**src/rtl/display_arbiter.sv**
```systemverilog
// Two-requester arbiter for a 4-digit multiplexed display.
// Ownership changes only at frame boundaries, and the scan runs continuously.
module display_arbiter #(
  parameter int DIGIT_CYCLES = 16,
  parameter int BLANK_CYCLES = 2,
  parameter int MIN_FRAMES   = 2
) (
  input  logic        clk,
  input  logic        reset,
  input  logic        req0,
  input  logic        req1,
  input  logic [15:0] data0,
  input  logic [15:0] data1,
  output logic        gnt0,
  output logic        gnt1,
  output logic        an3,
  output logic        an2,
  output logic        an1,
  output logic        an0,
  output logic [3:0]  char,
  output logic        frame_done
);

  localparam int CW = (DIGIT_CYCLES > 1) ? $clog2(DIGIT_CYCLES) : 1;
  localparam int HW = $clog2(MIN_FRAMES + 1);
  localparam logic [CW-1:0] CNT_LAST = CW'(DIGIT_CYCLES - 1);
  localparam logic [HW-1:0] HELD_MAX = HW'(MIN_FRAMES);

  typedef enum logic [1:0] {IDLE, OWN0, OWN1} state_t;

  state_t        state, state_nxt;
  logic [CW-1:0] cnt, cnt_nxt;
  logic [1:0]    slot, slot_nxt;
  logic [HW-1:0] held, held_nxt;
  logic          last, last_nxt;
  logic [15:0]   latch, latch_nxt;
  logic          boundary;
  logic [3:0]    an_nxt;
  logic [3:0]    char_nxt;

  // Scan position for the next cycle; slot 0 is an3 and slot 3 is an0.
  always_comb begin
    boundary = (slot == 2'd3) && (cnt == CNT_LAST);
    if (cnt == CNT_LAST) begin
      cnt_nxt  = '0;
      slot_nxt = slot + 2'd1;
    end else begin
      cnt_nxt  = cnt + CW'(1);
      slot_nxt = slot;
    end
  end

  // Arbitration decision, applied only when the current cycle ends a frame.
  always_comb begin
    state_nxt = state;
    held_nxt  = held;
    last_nxt  = last;
    latch_nxt = latch;
    if (boundary) begin
      case (state)
        IDLE: begin
          if (req0 && (!req1 || last)) begin
            state_nxt = OWN0;
          end else if (req1) begin
            state_nxt = OWN1;
          end
        end
        OWN0: begin
          if (!req0) begin
            state_nxt = req1 ? OWN1 : IDLE;
          end else if (req1 && held == HELD_MAX) begin
            state_nxt = OWN1;
          end else if (held != HELD_MAX) begin
            held_nxt = held + HW'(1);
          end
        end
        OWN1: begin
          if (!req1) begin
            state_nxt = req0 ? OWN0 : IDLE;
          end else if (req0 && held == HELD_MAX) begin
            state_nxt = OWN0;
          end else if (held != HELD_MAX) begin
            held_nxt = held + HW'(1);
          end
        end
        default: state_nxt = IDLE;
      endcase
      case (state_nxt)
        OWN0:    latch_nxt = data0;
        OWN1:    latch_nxt = data1;
        default: latch_nxt = '0;
      endcase
      if (state_nxt != state) begin
        case (state_nxt)
          OWN0: begin
            held_nxt = HW'(1);
            last_nxt = 1'b0;
          end
          OWN1: begin
            held_nxt = HW'(1);
            last_nxt = 1'b1;
          end
          default: held_nxt = '0;
        endcase
      end
    end
  end

  // Display outputs are derived from next-cycle values so that the registers line up with the scan.
  always_comb begin
    an_nxt   = 4'b1111;
    char_nxt = 4'h0;
    if (state_nxt != IDLE) begin
      case (slot_nxt)
        2'd0:    char_nxt = latch_nxt[15:12];
        2'd1:    char_nxt = latch_nxt[11:8];
        2'd2:    char_nxt = latch_nxt[7:4];
        default: char_nxt = latch_nxt[3:0];
      endcase
      if (int'(cnt_nxt) >= BLANK_CYCLES) begin
        an_nxt[2'd3 - slot_nxt] = 1'b0;
      end
    end
  end

  always_ff @(posedge clk) begin
    if (reset) begin
      cnt        <= '0;
      slot       <= 2'd0;
      state      <= IDLE;
      held       <= '0;
      last       <= 1'b1;
      latch      <= '0;
      gnt0       <= 1'b0;
      gnt1       <= 1'b0;
      {an3, an2, an1, an0} <= 4'b1111;
      char       <= 4'h0;
      frame_done <= 1'b0;
    end else begin
      cnt        <= cnt_nxt;
      slot       <= slot_nxt;
      state      <= state_nxt;
      held       <= held_nxt;
      last       <= last_nxt;
      latch      <= latch_nxt;
      gnt0       <= (state_nxt == OWN0);
      gnt1       <= (state_nxt == OWN1);
      {an3, an2, an1, an0} <= an_nxt;
      char       <= char_nxt;
      frame_done <= (slot_nxt == 2'd3) && (cnt_nxt == CNT_LAST);
    end
  end

endmodule

```
**config.mk**
```make
export PLATFORM = ihp-sg13g2
export DESIGN_NAME = display_arbiter
export DESIGN_NICKNAME = d
export VERILOG_FILES = /design/src/rtl/display_arbiter.sv
export SDC_FILE = /design/constraint.sdc
export NUM_CORES = 1
export LEC_CHECK = 0
export BUFFER_PORTS_ARGS = -buffer_cell sg13g2_buf_1
export CORE_MARGIN = 24
export CORE_UTILIZATION = 45
export DETAILED_ROUTE_END_ITERATION = 8
export PLACE_DENSITY = 0.68
export SLEW_MARGIN = 20
export SYNTH_ARGS = -nofsm -noshare
export SYNTH_HDL_FRONTEND = slang
export SYNTH_SLANG_ARGS = --single-unit
```
**constraint.sdc**
```tcl
create_clock -name clk -period 1.45 [get_ports clk]
set_input_delay 0.29 -clock clk [delete_from_list [all_inputs] [get_ports clk]]
set_output_delay 0.29 -clock clk [all_outputs]
set_load 0.02 [all_outputs]
```
==> impl_metrics.py, run 1 <==
metrics = {
    "clocking": {
        "cts_tree": "done",
        "cts_buffer_depth": 2,
        "cts_sinks": 38,
        "htreeDepth": 3,
        "numCtsBuffers": 9,
        "cts.clk_slew.worst_paths_ns": 0.04,
        "holdBufCountCts": 0,
        "clock_latency_ns": 0.24,
        "clk_root_buffer_cell": "buf_4",
    },
    "route": {
        "drt-pass1-iter-count": 4,
        "ant_nets": 0,
        "route.vias.total": 1911,
        "drtIter0Drc": 93,
        "detail_route.vias_per_cell": 5.476,
        "routed_wl_um": 7903,
        "metal2_length_um": 4037,
        "wire_per_inst_um": 22.64,
        "wl_metal3_um": 3710,
        "drc": 0,
        "route.metal4.wl_um": 155,
    },
    "power": {
        "pwr-share-comb_pct": 4.2,
        "p_switching_mw": 0.2979,
        "clkPwrFrac_pct": 24.3,
        "internal_power_mw": 1.664,
        "irDropWorstVdd_mv": 3.201,
        "p_sw_share_pct": 15.19,
        "p_seq_share_pct": 71.6,
        "p_leak_nw": 248.8,
        "cellPowerDensity_nw_per_um2": 422.4,
    },
    "logic_synthesis": {
        "yosysSeqAreaShare_pct": 47.33,
        "syn_inst": 241,
        "yosysTopAreaCell": "dfrbpq_1",
        "netlist_top_cells_count": "dfrbpq_1 (38), nand2_1 (29), a21oi_1 (21), nor2_1 (21), o21ai_1 (19)",
        "synth_top_area_share_pct": 47.33,
        "synth_ff_type": "dfrbpq_1",
        "synth.distinct_cells": 32,
        "avgSynthCellArea_um2": 16.32,
        "yosysMostFrequentCell": "dfrbpq_1",
        "yosys_warnings": 1,
        "ys_top_cells_by_area": "dfrbpq_1 (47%), nand2_1 (5.4%), a21oi_1 (4.8%)",
        "ys_ff_latch": 38,
        "netlist_area_um2": 3934,
    },
    "timing": {
        "hold_viol": 0,
        "drv_fanout": 0,
        "fmax_mhz": 744.2,
        "worst_slew_pin_slew_ns": 0.2195,
        "maxSlewViolCount": 0,
        "relSlewSlack_pct": 91.25,
        "fin_ws_ns": 0.1063,
        "finalCritPeriodShare_pct": 92.67,
        "fin_crit_ns": 1.344,
        "grt_setup_unrepaired": "false",
        "setup_viol": 0,
        "finalSetupTns_ns": 0,
        "skew_ns": 0.008966,
    },
    "final_layout": {
        "fin_util_pct": 54.98,
        "syn2layout_area_growth_pct": 18.08,
        "regArea_um2": 1862,
        "layout-drive-gt1-share_pct": 6.017,
        "fillers": 500,
        "insertedDiodeCount": 0,
        "final_area_um2": 4645,
        "layout.cells.non_filler": 349,
        "multi_input_area_um2": 1727,
        "final_nets": 385,
    },
    "global_route": {
        "grt_pass1_vias": 2004,
        "grt_pass1_wl_um": 12500,
        "track_usage_pct": 5.773,
        "grt_max_degree": 9,
        "antenna_found_initial": 0,
        "overflow": 0,
    },
    "outcome": {
        "status": "completed",
    },
    "floorplanning": {
        "n_tap_cell": 0,
        "rows": 24,
        "initial_core_util_pct": 46.56,
        "fp.dieH_um": 141.5,
        "io_pins": 47,
        "dieArea_um2": 20020,
        "core_um2": 8448,
        "die_x_um": 141.5,
    },
    "place": {
        "dpl.cell_count": 336,
        "place_area_um2": 4478,
        "preCtsSetupSlack_ns": -0.004321,
        "port_buffers": 46,
        "dp_hpwl_um": 6483,
        "gp_congestion": 0.5194,
    },
    "worst_setup_path": {
        "crit_required_ns": 1.57,
        "cp-end-kind": "flip-flop",
        "arrival_ns": 1.46,
        "start_kind": "flip-flop",
        "critPathKind": "flip-flop to flip-flop",
        "cp_max_fo": 5,
    },
    "job": {
        "maxCapViolCount": 0,
    },
    "hold_path": {
        "hold_path_class": "input pin to flip-flop",
    },
}
-- flip-flops by register name, indices dropped and copies added (netlist names) --
| register | cells |
|---|---|
| an0 | 1 |
| state | 2 |
| frame_done | 1 |
| an3 | 1 |
| held | 2 |
| an2 | 1 |
| gnt1 | 1 |
| cnt | 4 |
| gnt0 | 1 |
| latch | 16 |
| slot | 2 |
| an1 | 1 |
| last | 1 |
| char | 4 |
-- layer usage --
| metal | global-route usage [%] | part of all wire, % |
|---|---|---|
| Metal3 | 9.161 | 47 |
| Metal5 | 0 | 0 |
| Metal4 | 0 | 2.0 |
| Metal2 | 14.55 | 51 |
-- critical path: stages (launching register included) --
cell,delay (ns)
dfrbpq_1,0.22
nor2b_2,0.18
mux2_1,0.22
a221oi_1,0.18
buf_2,0.13
a21o_2,0.12
buf_1,0.12
nor2b_1,0.06
-- final timing paths --
path	from	endpoint	slack, ns	cells after the start
setup / recovery	held[1]	char[3]	0.11	7
hold / removal	data0[10]	latch[10]	0.22	3
setup reg to reg	held[1]	char[3]	0.11	7
hold reg to reg	latch[14]	latch[14]	0.31	2
-- kinds of logic (layout without fill, tap and decap cells) --
group	count (synthesis)	count (layout)	synth area share, %
buf+inv	29	100	8.673
flops	38	38	47.33
xor+xnor	5	5	1.845
simple gates	96	96	21.59
other cells	1	38	0.1845
compound gates	64	64	16.69
mux	8	8	3.691
-- metrics by stage --
| stage | power, mW | hold WS, ns |
|---|---|---|
| 3_5_place_dp | 1.500 | 0.3107 |
| 2_1_floorplan | 1.461 | 0.2779 |
| 6_report | 1.962 | 0.2198 |
| 4_1_cts | 1.974 | 0.2142 |
| 5_1_grt | 2.034 | 0.2063 |
| 3_3_place_gp | 1.499 | 0.2922 |
-- cell type report --
cell class / count / share of cell area (%)
sequential: 38 / 40.08
multi-input combinational: 173 / 37.19
timing repair buffer: 76 / 12.23
tie: 38 / 5.938
clock buffer: 9 / 2.813
inverter: 13 / 1.523
clock inverter: 2 / 0.2344
-- layout by cell type (no fill, tap or decap), drive strengths merged --
cell type   n
nand4       4
dfrbpq     38
nor2b       8
nor2       21
and2       12
or2         1
nand2b      2
buf        85
xor2        2
a22oi      14
mux2        8
nor4        2
a221oi      6
nor3        3
inv        15
and3        5
a21o        4
nand3b      4
tiehi      38
nand3       3
nand2      29
o21ai      19
and4        2
xnor2       3
a21oi      21
-- what timing repair did --
item	in CTS	in global routing
endpoints found under the setup margin	0	12
gates resized for setup	0	3
setup buffers	0	2
-- power groups by stage --
stage                     Clock [mW]  Combinational [mW]  Sequential [mW]
after floorplan                    0              0.0367             1.42
after global placement             0              0.0779             1.42
after detailed placement           0              0.0784             1.42
after CTS                      0.491              0.0793             1.40
after global routing           0.538              0.0941             1.40
final                          0.476              0.0817             1.40
Note: power is estimated with default switching activity, not from simulation.
==> inputs of run 2 (changes only) <==
CAP_MARGIN = 20   (was unset)
CTS_BUF_LIST = sg13g2_buf_4 sg13g2_buf_8 sg13g2_buf_16   (was unset)
PLACE_DENSITY = 0.7   (was 0.68)
==> run 2 against run 1 <==
Against the previous run:
- routed wire length shrank 2.1%
- clock skew shrank 0.0045 ns
- worst setup slack gained 0.0026 ns
- non-clock buffer count shrank 2
- via count shrank 1.3%
- count of clock-buffer cells in the layout is the same
- critical path depth is the same
- clock power shrank 2%
- power shrank 0.56%
- critical path type unchanged
==> impl_metrics.py, run 2 (synthesis gave the netlist of run 1 again) <==
metrics = {
    "outcome": {
        "status": "completed",
    },
    "route": {
        "wl_metal3_um": 3763,
        "routed_wl_um": 7736,
        "metal2_length_um": 3776,
        "drc": 0,
        "wire_per_inst_um": 22.29,
        "drt-pass1-iter-count": 4,
        "route.metal4.wl_um": 176,
        "drtIter0Drc": 113,
        "route.vias.total": 1887,
        "detail_route.vias_per_cell": 5.438,
        "ant_nets": 0,
    },
    "clocking": {
        "cts_tree": "done",
        "cts_buffer_depth": 2,
        "holdBufCountCts": 0,
        "clock_latency_ns": 0.23,
        "htreeDepth": 3,
        "clk_root_buffer_cell": "buf_4",
        "cts_sinks": 38,
        "cts.clk_slew.worst_paths_ns": 0.04,
        "numCtsBuffers": 9,
    },
    "worst_setup_path": {
        "rr_worst_depth": 7,
        "crit_required_ns": 1.56,
        "critPathKind": "flip-flop to flip-flop",
        "cp_max_fo": 5,
        "r2r_end": "char[0]",
        "start_kind": "flip-flop",
        "reg2reg_from": "held[1]",
        "arrival_ns": 1.45,
        "cp-end-kind": "flip-flop",
        "r2r_slack_ns": 0.11,
    },
    "global_route": {
        "grt_pass1_vias": 2053,
        "antenna_found_initial": 0,
        "grt_max_degree": 9,
        "overflow": 0,
        "track_usage_pct": 5.605,
        "grt_pass1_wl_um": 12100,
    },
    "timing": {
        "skew_ns": 0.004416,
        "fin_crit_ns": 1.341,
        "fmax_mhz": 745.7,
        "maxSlewViolCount": 0,
        "drv_fanout": 0,
        "grt_setup_unrepaired": "false",
        "setup_viol": 0,
        "relSlewSlack_pct": 88.36,
        "finalCritPeriodShare_pct": 92.49,
        "worst_slew_pin_slew_ns": 0.2918,
        "hold_viol": 0,
    },
    "hold_path": {
        "whs_path_depth": 3,
        "hp-start": "data0[3]",
        "hold_path_class": "input pin to flip-flop",
        "worstHoldEndpoint": "latch[3]",
    },
    "power": {
        "p_leak_nw": 245.6,
        "irDropWorstVdd_mv": 3.569,
        "total_power_mw": 1.951,
        "cellPowerDensity_nw_per_um2": 421.0,
    },
    "final_layout": {
        "layout_common_cells": "buf_1 (70), dfrbpq_1 (38), tiehi (38)",
        "largest_reg_flops": 16,
        "regMostFlops": "latch",
        "final_nets": 383,
        "layout-drive-gt1-share_pct": 6.052,
        "top_regs": "latch x16, char x4, cnt x4",
        "insertedDiodeCount": 0,
        "fillers": 524,
        "multi_input_area_um2": 1729,
        "regArea_um2": 1862,
        "fin_util_pct": 54.85,
        "syn2layout_area_growth_pct": 17.80,
        "final_common_cell": "buf_1",
    },
    "floorplanning": {
        "core_um2": 8448,
        "die_x_um": 141.5,
        "fp.dieH_um": 141.5,
        "dieArea_um2": 20020,
        "rows": 24,
        "initial_core_util_pct": 46.56,
        "io_pins": 47,
        "n_tap_cell": 0,
    },
    "place": {
        "gp_congestion": 0.5208,
        "dp_hpwl_um": 6267,
        "port_buffers": 46,
    },
    "job": {
        "maxCapViolCount": 0,
    },
}
==> run 2: changes by cell type in the layout (fill, tap and decap cells not counted), sizes merged <==
cell,previous run,this run
buf,85,83
==> run 2: cell type report <==
cell class | count | share of cell area (%)
Tie cell | 38 | 5.951
Clock inverter | 2 | 0.2349
Sequential cell | 38 | 40.17
Clock buffer | 9 | 2.819
Timing Repair Buffer | 74 | 11.98
Multi-Input combinational cell | 173 | 37.31
Inverter | 13 | 1.527
==> run 2: per-stage QoR <==
| step | hold slack [ns] | cells | setup WS [ns] | area [µm²] | TNS [ns] |
|---|---|---|---|---|---|
| 2_1_floorplan | 0.2779 | 278 | 0.1855 | 4202 | 0 |
| 6_report | 0.2308 | 347 | 0.1089 | 4634 | 0 |
| 3_3_place_gp | 0.2890 | 335 | -0.001121 | 4467 | -0.001121 |
| 5_1_grt | 0.2208 | 347 | 0.001417 | 4634 | 0 |
| 4_1_cts | 0.2220 | 346 | 0.03647 | 4609 | 0 |
| 3_5_place_dp | 0.2973 | 335 | -0.02517 | 4467 | -0.04481 |
==> run 2: what timing repair did <==
item	CTS	global route
resized for setup	0	5
setup endpoints to repair	0	16
setup buffers	0	1
hold endpoints to repair	0	0
==> run 2: power by group <==
part	internal, mW	switching (mW)	total [mW]
Combinational	0.0290	0.0516	0.0806
Clock	0.231	0.234	0.465
Sequential	1.40	0.00195	1.40
==> run 2: worst max path at each step <==
stage                     slack (ns)        end  cells past startpoint    start
final                           0.11    char[0]                      7  held[1]
after global routing           0.001  latch[10]                      6   cnt[0]
after global placement        -0.001        an1                      7     req1
after CTS                       0.04  latch[14]                      8   cnt[3]
after detailed placement       -0.03        an1                      7     req1
after floorplan                 0.19    char[0]                      9   cnt[0]
==> run 2: critical path, cell delays in order, from the launching register on <==
cell	delay (ns)
dfrbpq_1	0.22
nor2b_2	0.19
mux2_1	0.22
a221oi_1	0.20
buf_2	0.14
o21ai_1	0.09
a22oi_1	0.09
a21oi_1	0.08
==> run 2: per-layer routing <==
layer	part of all wire [%]	GRT usage, %
Metal3	49	9.286
Metal2	49	13.62
Metal5	0.26	0
Metal4	2.3	0
==> inputs of run 3 (changes only) <==
CORE_ASPECT_RATIO = 1.25   (was unset)
==> run 3 against run 2 <==
Against the previous run:
- cell area up 0.59%
- die area up 0.28%
- sequential share of layout area down 0.23 points
- critical path type unchanged
- hold slack worse by 0.0021 ns
- sequential power about the same
- via count up 0.53%
- flip-flop and latch count unchanged
- clock power down 2%
==> impl_metrics.py, run 3 (synthesis gave the netlist of run 1 again) <==
metrics = {
    "route": {
        "detail_route.vias_per_cell": 5.405,
        "route.vias.total": 1897,
        "routed_wl_um": 7597,
        "drt-pass1-iter-count": 4,
        "drc": 0,
        "wire_per_inst_um": 21.64,
        "ant_nets": 0,
        "drtIter0Drc": 100,
    },
    "floorplanning": {
        "n_tap_cell": 0,
        "die_x_um": 131.6,
        "initial_core_util_pct": 46.15,
        "fp.dieH_um": 152.5,
        "dieArea_um2": 20080,
        "core_um2": 8524,
        "io_pins": 47,
        "rows": 27,
    },
    "place": {
        "port_buffers": 46,
        "gp_congestion": 0.5123,
        "preCtsSetupSlack_ns": 0.01749,
        "dpl.cell_count": 340,
        "dp_hpwl_um": 6336,
        "place_area_um2": 4520,
    },
    "timing": {
        "whs_ns": 0.2287,
        "finalCritPeriodShare_pct": 93.52,
        "relSlewSlack_pct": 89.70,
        "worst_slew_pin_slew_ns": 0.2583,
        "setup_viol": 0,
        "fmax_mhz": 737.4,
        "grt_setup_unrepaired": "true",
        "fin_crit_ns": 1.356,
        "maxSlewViolCount": 0,
        "finalSetupTns_ns": 0,
        "hold_viol": 0,
        "drv_fanout": 0,
        "fin_ws_ns": 0.09396,
        "skew_ns": 0.005628,
    },
    "global_route": {
        "grt_pass1_vias": 1983,
        "grt_pass1_wl_um": 11940,
        "antenna_found_initial": 0,
        "grt_max_degree": 9,
        "overflow": 0,
        "track_usage_pct": 5.337,
    },
    "worst_setup_path": {
        "cp-end-kind": "flip-flop",
        "cp_max_fo": 8,
        "critPathMostFrequentCell": "o21ai_1",
        "critPathKind": "flip-flop to flip-flop",
        "start_kind": "flip-flop",
        "crit_chain": "and4_1 > and3_2 > buf_4 > or2_1 > o21ai_1 > o21ai_1 > nor2b_1",
        "crit_slowest_cell": "and4_1",
        "crit_required_ns": 1.55,
        "critical_path.max_stage_delay_ns": 0.25,
        "rr_worst_depth": 7,
        "arrival_ns": 1.45,
    },
    "final_layout": {
        "layout.cells.non_filler": 351,
        "syn2layout_area_growth_pct": 18.50,
        "fillers": 506,
        "insertedDiodeCount": 0,
        "layout_common_cells": "buf_1 (72), dfrbpq_1 (38), tiehi (38)",
        "final_area_um2": 4661,
        "layout-drive-gt1-share_pct": 5.983,
        "largest_reg_flops": 16,
        "final_nets": 387,
        "top_regs": "latch x16, char x4, cnt x4",
        "final_common_cell": "buf_1",
        "regMostFlops": "latch",
    },
    "clocking": {
        "cts_sinks": 38,
        "clock_latency_ns": 0.23,
        "clk_root_buffer_cell": "buf_4",
        "numCtsBuffers": 9,
        "cts.clk_slew.worst_paths_ns": 0.04,
        "htreeDepth": 3,
        "cts_buffer_depth": 2,
        "cts_tree": "done",
    },
    "power": {
        "cellPowerDensity_nw_per_um2": 417.1,
        "p_leak_nw": 255.1,
        "irDropWorstVdd_mv": 3.174,
    },
    "hold_path": {
        "whs_path_depth": 3,
        "hold_path_class": "input pin to flip-flop",
    },
    "outcome": {
        "status": "completed",
    },
    "job": {
        "maxCapViolCount": 0,
    },
}
==> run 3: power breakdown <==
group	internal (mW)	total [mW]	switching, mW
logic	0.0301	0.0818	0.0517
registers	1.40	1.40	0.00169
clock network	0.231	0.458	0.226
total	1.66	1.94	0.280
==> run 3: path summary, 6_finish.rpt <==
check | from | to | slack [ns]
min reg2reg | latch[14] | latch[14] | 0.31
min | data0[10] | latch[10] | 0.23
max | cnt[2] | char[3] | 0.09
max reg2reg | cnt[2] | char[3] | 0.09
==> run 3: stage by stage <==
stage / power, mW / util [%]
2_1_floorplan: 1.461 / -
3_3_place_gp: 1.499 / 53.02
3_5_place_dp: 1.500 / 53.02
4_1_cts: 1.955 / 54.68
5_1_grt: 2.006 / 54.68
6_report: 1.944 / 54.68
==> run 3: area by class of cell <==
class	instances	area [µm²]	share of cell area, %
inverters	13	70.76	1.518
multi-input cells	173	1724	36.98
clock buffers	9	130.6	2.803
repair buffers	78	587.9	12.61
clock inverters	2	10.89	0.2336
flip-flops and latches	38	1862	39.94
tie cells	38	275.8	5.917
==> run 3: layer usage <==
layer	global-route usage (%)	wire, µm
Metal2	13.19	3935
Metal3	8.507	3477
Metal4	0.1810	183
Metal5	0	0
==> run 3: what timing repair did <==
action                                  CTS  global route
gates resized for setup                   0             1
hold buffers                              0             0
setup buffers                             0             0
endpoints found under the setup margin    0             2
==> run 3: worst max-delay path, delay by kind of cell (launching register included) <==
family / cells / cell delay (ns)
simple gates: 4 / 0.72
flops: 1 / 0.19
compound gates: 2 / 0.18
buf+inv: 1 / 0.13
